==> config.mk <==
export PLATFORM = asap7
export DESIGN_NAME = load_store_unit
export DESIGN_NICKNAME = d
export VERILOG_FILES = /design/src/rtl/riscvdefs_pkg.sv /design/src/rtl/load_extract.sv /design/src/rtl/load_store_unit.sv
export SDC_FILE = /design/constraint.sdc
export NUM_CORES = 1
export LEC_CHECK = 0
export CAP_MARGIN = 20
export CORE_MARGIN = 2.5
export CORE_UTILIZATION = 60
export CORNER = BC
export CTS_BUF_LIST = BUFx2_ASAP7_75t_R BUFx4_ASAP7_75t_R BUFx8_ASAP7_75t_R
export DETAILED_ROUTE_END_ITERATION = 10
export DONT_BUFFER_PORTS = 1
export GPL_TIMING_DRIVEN = 0
export PLACE_DENSITY_LB_ADDON = 0.25
export SETUP_SLACK_MARGIN = 5.0
export SLEW_MARGIN = 15
export SYNTH_ARGS = -nofsm -noshare
export SYNTH_HDL_FRONTEND = slang
export SYNTH_SLANG_ARGS = --single-unit
==> constraint.sdc <==
# times in ps, capacitances in fF
create_clock -name clk -period 920 [get_ports clk]
set_input_delay 138 -clock clk [delete_from_list [all_inputs] [get_ports clk]]
set_output_delay 138 -clock clk [all_outputs]
set_load 1 [all_outputs]
==> src/rtl/riscvdefs_pkg.sv <==
// Definitions shared between the multicycle control unit and the load/store unit:
// access length codes, LSU FSM encodings, bus payload type and lane helpers.
package riscvdefs;

    localparam int unsigned XLEN   = 32;
    localparam int unsigned NBYTES = XLEN / 8;

    typedef enum logic [1:0] {
        LOAD_STORE_BYTE = 2'd0,
        LOAD_STORE_HALF = 2'd1,
        LOAD_STORE_WORD = 2'd2,
        LOAD_STORE_RSVD = 2'd3
    } ls_len_e;

    typedef enum logic [1:0] {
        LSU_IDLE = 2'd0,
        LSU_REQ  = 2'd1,
        LSU_RESP = 2'd2
    } lsu_state_e;

    typedef struct packed {
        logic              we;
        logic [NBYTES-1:0] byte_en;
        logic [XLEN-1:0]   wdata;
    } lsu_bus_t;

    function automatic logic [NBYTES-1:0] lane_byte_en(input ls_len_e len, input logic [1:0] off);
        case (len)
            LOAD_STORE_BYTE: return 4'b0001 << off;
            LOAD_STORE_HALF: return 4'b0011 << {off[1], 1'b0};
            default:         return 4'hF;
        endcase
    endfunction

    function automatic logic [XLEN-1:0] lane_wdata(input ls_len_e len, input logic [XLEN-1:0] wd);
        case (len)
            LOAD_STORE_BYTE: return {4{wd[7:0]}};
            LOAD_STORE_HALF: return {2{wd[15:0]}};
            default:         return wd;
        endcase
    endfunction

    // HALF needs off[0]==0, WORD (and the reserved code) needs off==0
    function automatic logic is_misaligned(input ls_len_e len, input logic [1:0] off);
        case (len)
            LOAD_STORE_BYTE: return 1'b0;
            LOAD_STORE_HALF: return off[0];
            default:         return (off != 2'b00);
        endcase
    endfunction

endpackage

==> src/rtl/load_extract.sv <==
// Combinational load-data lane extraction with zero/sign extension; shared
// by the uncached bus path and any later cached path.
module load_extract
    import riscvdefs::*;
(
    input  logic [XLEN-1:0] i_rdata,
    input  logic [1:0]      i_off,
    input  ls_len_e         i_len,
    input  logic            i_sign_ext,
    output logic [XLEN-1:0] o_result_c
);

    logic [4:0]      w_shamt;
    logic [XLEN-1:0] w_shifted;

    // HALF honours only off[1]; WORD ignores the offset entirely
    always_comb begin
        w_shamt = 5'd0;
        case (i_len)
            LOAD_STORE_BYTE: w_shamt = {i_off, 3'b000};
            LOAD_STORE_HALF: w_shamt = {i_off[1], 4'b0000};
            default:         w_shamt = 5'd0;
        endcase
    end

    assign w_shifted = i_rdata >> w_shamt;

    always_comb begin
        o_result_c = w_shifted;
        case (i_len)
            LOAD_STORE_BYTE: o_result_c = {{24{i_sign_ext & w_shifted[7]}}, w_shifted[7:0]};
            LOAD_STORE_HALF: o_result_c = {{16{i_sign_ext & w_shifted[15]}}, w_shifted[15:0]};
            default:         o_result_c = w_shifted;
        endcase
    end

endmodule

==> src/rtl/load_store_unit.sv <==
// Memory-access stage: turns a control-unit request into a word-aligned bus
// transaction and returns extended load data. Optional: LSU_MISALIGN_TRAP_EN.
module load_store_unit
    import riscvdefs::*;
#(
    parameter int unsigned ADDR_WIDTH = 32
) (
    input  logic                  clk,
    input  logic                  reset,
    input  logic                  reqValid,
    output logic                  reqReady,
    input  logic                  reqWrite,
    input  logic [ADDR_WIDTH-1:0] address,
    input  logic [XLEN-1:0]       writeData,
    input  logic [1:0]            len,
    input  logic                  signExtend,
    output logic                  respValid,
    output logic [XLEN-1:0]       readData,
    output logic                  respError,
    output logic                  memReq,
    output logic                  memWe,
    output logic [ADDR_WIDTH-1:0] memAddr,
    output logic [NBYTES-1:0]     memByteEn,
    output logic [XLEN-1:0]       memWdata,
    input  logic                  memAck,
    input  logic [XLEN-1:0]       memRdata
);

    lsu_state_e            r_state,      w_state_nxt;
    logic                  r_req_ready,  w_req_ready_nxt;
    logic                  r_resp_valid, w_resp_valid_nxt;
    logic [XLEN-1:0]       r_read_data,  w_read_data_nxt;
    logic                  r_mem_req,    w_mem_req_nxt;
    logic [ADDR_WIDTH-1:0] r_mem_addr,   w_mem_addr_nxt;
    lsu_bus_t              r_bus,        w_bus_nxt;
    logic [1:0]            r_off,        w_off_nxt;
    ls_len_e               r_len,        w_len_nxt;
    logic                  r_sext,       w_sext_nxt;
    logic                  r_write,      w_write_nxt;
`ifdef LSU_MISALIGN_TRAP_EN
    logic                  r_resp_error, w_resp_error_nxt;
`endif

    ls_len_e               w_req_len;
    logic [XLEN-1:0]       w_load_result;

    assign w_req_len = ls_len_e'(len);

    load_extract u_load_extract (
        .i_rdata    (memRdata),
        .i_off      (r_off),
        .i_len      (r_len),
        .i_sign_ext (r_sext),
        .o_result_c (w_load_result)
    );

    // State and all registered outputs
    always_ff @(posedge clk or posedge reset) begin
        if (reset) begin
            r_state      <= LSU_IDLE;
            r_req_ready  <= 1'b1;
            r_resp_valid <= 1'b0;
            r_read_data  <= '0;
            r_mem_req    <= 1'b0;
            r_mem_addr   <= '0;
            r_bus        <= '0;
            r_off        <= 2'b00;
            r_len        <= LOAD_STORE_BYTE;
            r_sext       <= 1'b0;
            r_write      <= 1'b0;
`ifdef LSU_MISALIGN_TRAP_EN
            r_resp_error <= 1'b0;
`endif
        end else begin
            r_state      <= w_state_nxt;
            r_req_ready  <= w_req_ready_nxt;
            r_resp_valid <= w_resp_valid_nxt;
            r_read_data  <= w_read_data_nxt;
            r_mem_req    <= w_mem_req_nxt;
            r_mem_addr   <= w_mem_addr_nxt;
            r_bus        <= w_bus_nxt;
            r_off        <= w_off_nxt;
            r_len        <= w_len_nxt;
            r_sext       <= w_sext_nxt;
            r_write      <= w_write_nxt;
`ifdef LSU_MISALIGN_TRAP_EN
            r_resp_error <= w_resp_error_nxt;
`endif
        end
    end

    // Next-state and next-output logic
    always_comb begin
        w_state_nxt      = r_state;
        w_req_ready_nxt  = r_req_ready;
        w_resp_valid_nxt = r_resp_valid;
        w_read_data_nxt  = r_read_data;
        w_mem_req_nxt    = r_mem_req;
        w_mem_addr_nxt   = r_mem_addr;
        w_bus_nxt        = r_bus;
        w_off_nxt        = r_off;
        w_len_nxt        = r_len;
        w_sext_nxt       = r_sext;
        w_write_nxt      = r_write;
`ifdef LSU_MISALIGN_TRAP_EN
        w_resp_error_nxt = r_resp_error;
`endif

        case (r_state)
            LSU_IDLE: begin
                if (reqValid) begin
                    w_off_nxt         = address[1:0];
                    w_len_nxt         = w_req_len;
                    w_sext_nxt        = signExtend;
                    w_write_nxt       = reqWrite;
                    w_mem_addr_nxt    = {address[ADDR_WIDTH-1:2], 2'b00};
                    w_bus_nxt.we      = reqWrite;
                    w_bus_nxt.byte_en = lane_byte_en(w_req_len, address[1:0]);
                    w_bus_nxt.wdata   = lane_wdata(w_req_len, writeData);
                    w_req_ready_nxt   = 1'b0;
`ifdef LSU_MISALIGN_TRAP_EN
                    w_resp_error_nxt  = 1'b0;
                    if (is_misaligned(w_req_len, address[1:0])) begin
                        // Trap: no bus cycle, respond with error and zero data
                        w_bus_nxt.we     = 1'b0;
                        w_read_data_nxt  = '0;
                        w_resp_error_nxt = 1'b1;
                        w_resp_valid_nxt = 1'b1;
                        w_state_nxt      = LSU_RESP;
                    end else begin
                        w_mem_req_nxt    = 1'b1;
                        w_state_nxt      = LSU_REQ;
                    end
`else
                    w_mem_req_nxt     = 1'b1;
                    w_state_nxt       = LSU_REQ;
`endif
                end
            end
            LSU_REQ: begin
                if (memAck) begin
                    if (!r_write) begin
                        w_read_data_nxt = w_load_result;
                    end
                    w_mem_req_nxt    = 1'b0;
                    w_bus_nxt.we     = 1'b0;
                    w_resp_valid_nxt = 1'b1;
                    w_state_nxt      = LSU_RESP;
                end
            end
            LSU_RESP: begin
                w_resp_valid_nxt = 1'b0;
                w_req_ready_nxt  = 1'b1;
                w_state_nxt      = LSU_IDLE;
            end
            default: begin
                w_resp_valid_nxt = 1'b0;
                w_mem_req_nxt    = 1'b0;
                w_req_ready_nxt  = 1'b1;
                w_state_nxt      = LSU_IDLE;
            end
        endcase
    end

    assign reqReady  = r_req_ready;
    assign respValid = r_resp_valid;
    assign readData  = r_read_data;
    assign memReq    = r_mem_req;
    assign memWe     = r_bus.we;
    assign memAddr   = r_mem_addr;
    assign memByteEn = r_bus.byte_en;
    assign memWdata  = r_bus.wdata;
`ifdef LSU_MISALIGN_TRAP_EN
    assign respError = r_resp_error;
`else
    assign respError = 1'b0;
`endif

endmodule

==> impl_metrics.env <==
export IMPL_fin_tns_setup_ps=0
export IMPL_synth_seq_cells=110
export IMPL_nFillCells=715
export IMPL_end_kind="primary output"
export IMPL_critPathKind="reg2out"
export IMPL_worst_r2r_path_depth=7
export IMPL_path_cells="INVx1"
export IMPL_synthTopCellsByArea="DFFASRHQNx1 (51%), OA21x2 (7.7%), INVx1 (6.3%)"
export IMPL_rrSetupSlack_ps=703
export IMPL_worstReg2RegStart="r_len[0]$_DFFE_PP0P_"
export IMPL_max_freq_ghz=3.96
export IMPL_yosysMostFrequentCell="INVx1"
export IMPL_grt_pass1_wl_um=3190
export IMPL_rsz0062_at_grt="false"
export IMPL_ys_seq_area_share_pct=50.6
export IMPL_synth_common_cells="INVx1 (118), DFFASRHQNx1 (110), OA21x2 (62)"
export IMPL_clock_latency_ps=50
export IMPL_ys_types=30
export IMPL_drt_iter0_drc=253
export IMPL_ios=209
export IMPL_vias_per_cell=7.30
export IMPL_critPathLaunchType="flip-flop"
export IMPL_slew_headroom_pct=74.3
export IMPL_grt_max_degree=46
export IMPL_die_h_um=16.7
export IMPL_multi_input_area_um2=31.8
export IMPL_cts_root_buf="BUFx4"
export IMPL_clock_sinks=110
export IMPL_dpl_hpwl_um=1810
export IMPL_syn_area_um2=82.3
export IMPL_final_core_util_pct=69.5
export IMPL_critical_path_depth=1
export IMPL_clk_pin_slew_ps=24
export IMPL_track_usage_pct=9.25
export IMPL_timing_rr_end="readData[21]$_DFFE_PP0P_"
export IMPL_cp_endpoint="memWe"
export IMPL_synth_warnings=1
export IMPL_critPathSlowestCell="DFFASRHQNx1"
export IMPL_hold_viol=0
export IMPL_ant_nets=0
export IMPL_coreArea_um2=132
export IMPL_worst_clock_skew_ps=3.70
export IMPL_ctsHtreeMaxLevel=3
export IMPL_pre_cts_ws_ps=634
export IMPL_cts_resized=0
export IMPL_syn_mean_instance_area_um2=0.141
export IMPL_firstDrtPassIters=4
export IMPL_worst_slack_ps=667
export IMPL_slowest_delay_ps=49
export IMPL_cts_tree="built"
export IMPL_status="completed"
export IMPL_initial_core_util_pct=62.2
export IMPL_power_density_nw_per_um2=7800
export IMPL_arrival_ps=115
export IMPL_syn_inst=582
export IMPL_min_period_over_period_pct=27.5
export IMPL_postCtsHoldBufs=0
export IMPL_whs_ps=38.6
export IMPL_drt_wl_total_um=2190
export IMPL_numCtsBuffers=9
export IMPL_row_count=42
export IMPL_gr_total_overflow=0
export IMPL_diodes=0
export IMPL_post_cts_setup_buffers=0
export IMPL_clockBufferDepth=2
export IMPL_worstMarginPinSlew_ps=82.3
export IMPL_drc=0
export IMPL_finalSetupViolCount=0
export IMPL_cp_max_fo=2
export IMPL_crit_start="memWe$_DFFE_PP0P_"
export IMPL_drv_cap=0
export IMPL_post_drt_wl_per_cell_um=2.76
export IMPL_worst_path_buf_inv=1
export IMPL_areaGrowthSynthToFinish_pct=11.7
export IMPL_crit_family="flip-flops"
export IMPL_io_buffers=0
export IMPL_final_nets=810
export IMPL_chipWidth_um=16.7
export IMPL_final_layout_size_suffix_gt1_share_pct=27.7
export IMPL_critPathRequiredTime_ps=782
export IMPL_ir_worst_vdd_v=0.00283
export IMPL_ys_flop_type="DFFASRHQNx1"
export IMPL_grt_pass1_vias=5347
export IMPL_leakage_nw=43.7
export IMPL_gp_congestion=0.588
export IMPL_seq_area_um2=41.7
export IMPL_final_max_slew_viol_count=0
export IMPL_vias=5807
export IMPL_yosysTopAreaCellShare_pct=50.6
export IMPL_async_flop_share_pct=100
export IMPL_yosys_area_top_type="DFFASRHQNx1"
export IMPL_period_needed_ps=253
export IMPL_dieArea_um2=279
export IMPL_hp_class="reg2reg"
==> state kept, by name (all words and copies together), names as in the netlist <==
signal	cells
memAddr	30
memByteEn	4
memReq	1
memWdata	32
memWe	1
r_len	2
r_off	2
r_sext	1
r_state	2
r_write	1
readData	32
reqReady	1
respValid	1
==> per-stage QoR <==
step	instance area (um2)	cells	total power [W]
finish	91.9	795	0.000717
global route	91.9	795	0.000743
CTS	91.9	795	0.000721
detailed placement	90.3	779	0.000630
global placement	89.6	777	0.000626
floorplan	87.2	693	0.000588
==> how the worst min path moves through the flow <==
stage               depth (start not counted)                  endpoint  slack [ps]                startpoint
floorplan                                   1  readData[27]$_DFFE_PP0P_          37  readData[27]$_DFFE_PP0P_
global placement                            1  readData[15]$_DFFE_PP0P_          38  readData[15]$_DFFE_PP0P_
detailed placement                          1  readData[12]$_DFFE_PP0P_          39  readData[12]$_DFFE_PP0P_
CTS                                         1  readData[12]$_DFFE_PP0P_          38  readData[12]$_DFFE_PP0P_
global route                                1  readData[12]$_DFFE_PP0P_          39  readData[12]$_DFFE_PP0P_
finish                                      1  readData[12]$_DFFE_PP0P_          39  readData[12]$_DFFE_PP0P_
==> cell type report <==
cell class                 instances  area share [%]
timing repair buffer               2           0.698
inverter                         121            5.87
tap                               84            2.66
sequential                       110            45.4
clock inverter                     6           0.571
multi-input combinational        310            34.6
buffer                            39            3.66
clock buffer                      10            1.19
tie                              113            5.38
==> metal layers <==
layer | vias to the layer above | wire length [um] | GRT usage [%]
M7 | - | 0 | 0
M1 | 2007 | - | -
M3 | 587 | 977 | 17.3
M6 | 0 | 0 | 0
M2 | 3055 | 576 | 15.6
M5 | 4 | 194 | 5.02
M4 | 154 | 444 | 8.11
==> cells in the final DEF (no fill, tap or decap), types with 14 or more instances in the layout <==
cell         instances
NAND2x1             52
BUFx2               33
OA21x2              62
DFFASRHQNx1        110
TIEHIx1            110
AND3x1              18
AO21x1              34
AOI22x1             24
NOR2x1              14
INVx1              117
OA211x2             18
OR2x2               39
==> kinds of logic (layout without fill, tap and decap cells) <==
group,count (synthesis),count (layout),share of synthesized area [%]
buffers and inverters,160,178,10.6
flip-flops,110,110,50.6
other,2,113,0.106
AO/OA/AOI/OAI,168,168,23.4
AND/OR/NAND/NOR,142,142,15.3
==> power breakdown <==
group / internal [W] / switching [W] / total (W)
registers: 0.000288 / 0.0000435 / 0.000332
logic: 0.000131 / 0.000159 / 0.000290
clock network: 0.0000329 / 0.0000623 / 0.0000952
No activity file was read; power rests on OpenSTA's default activity.
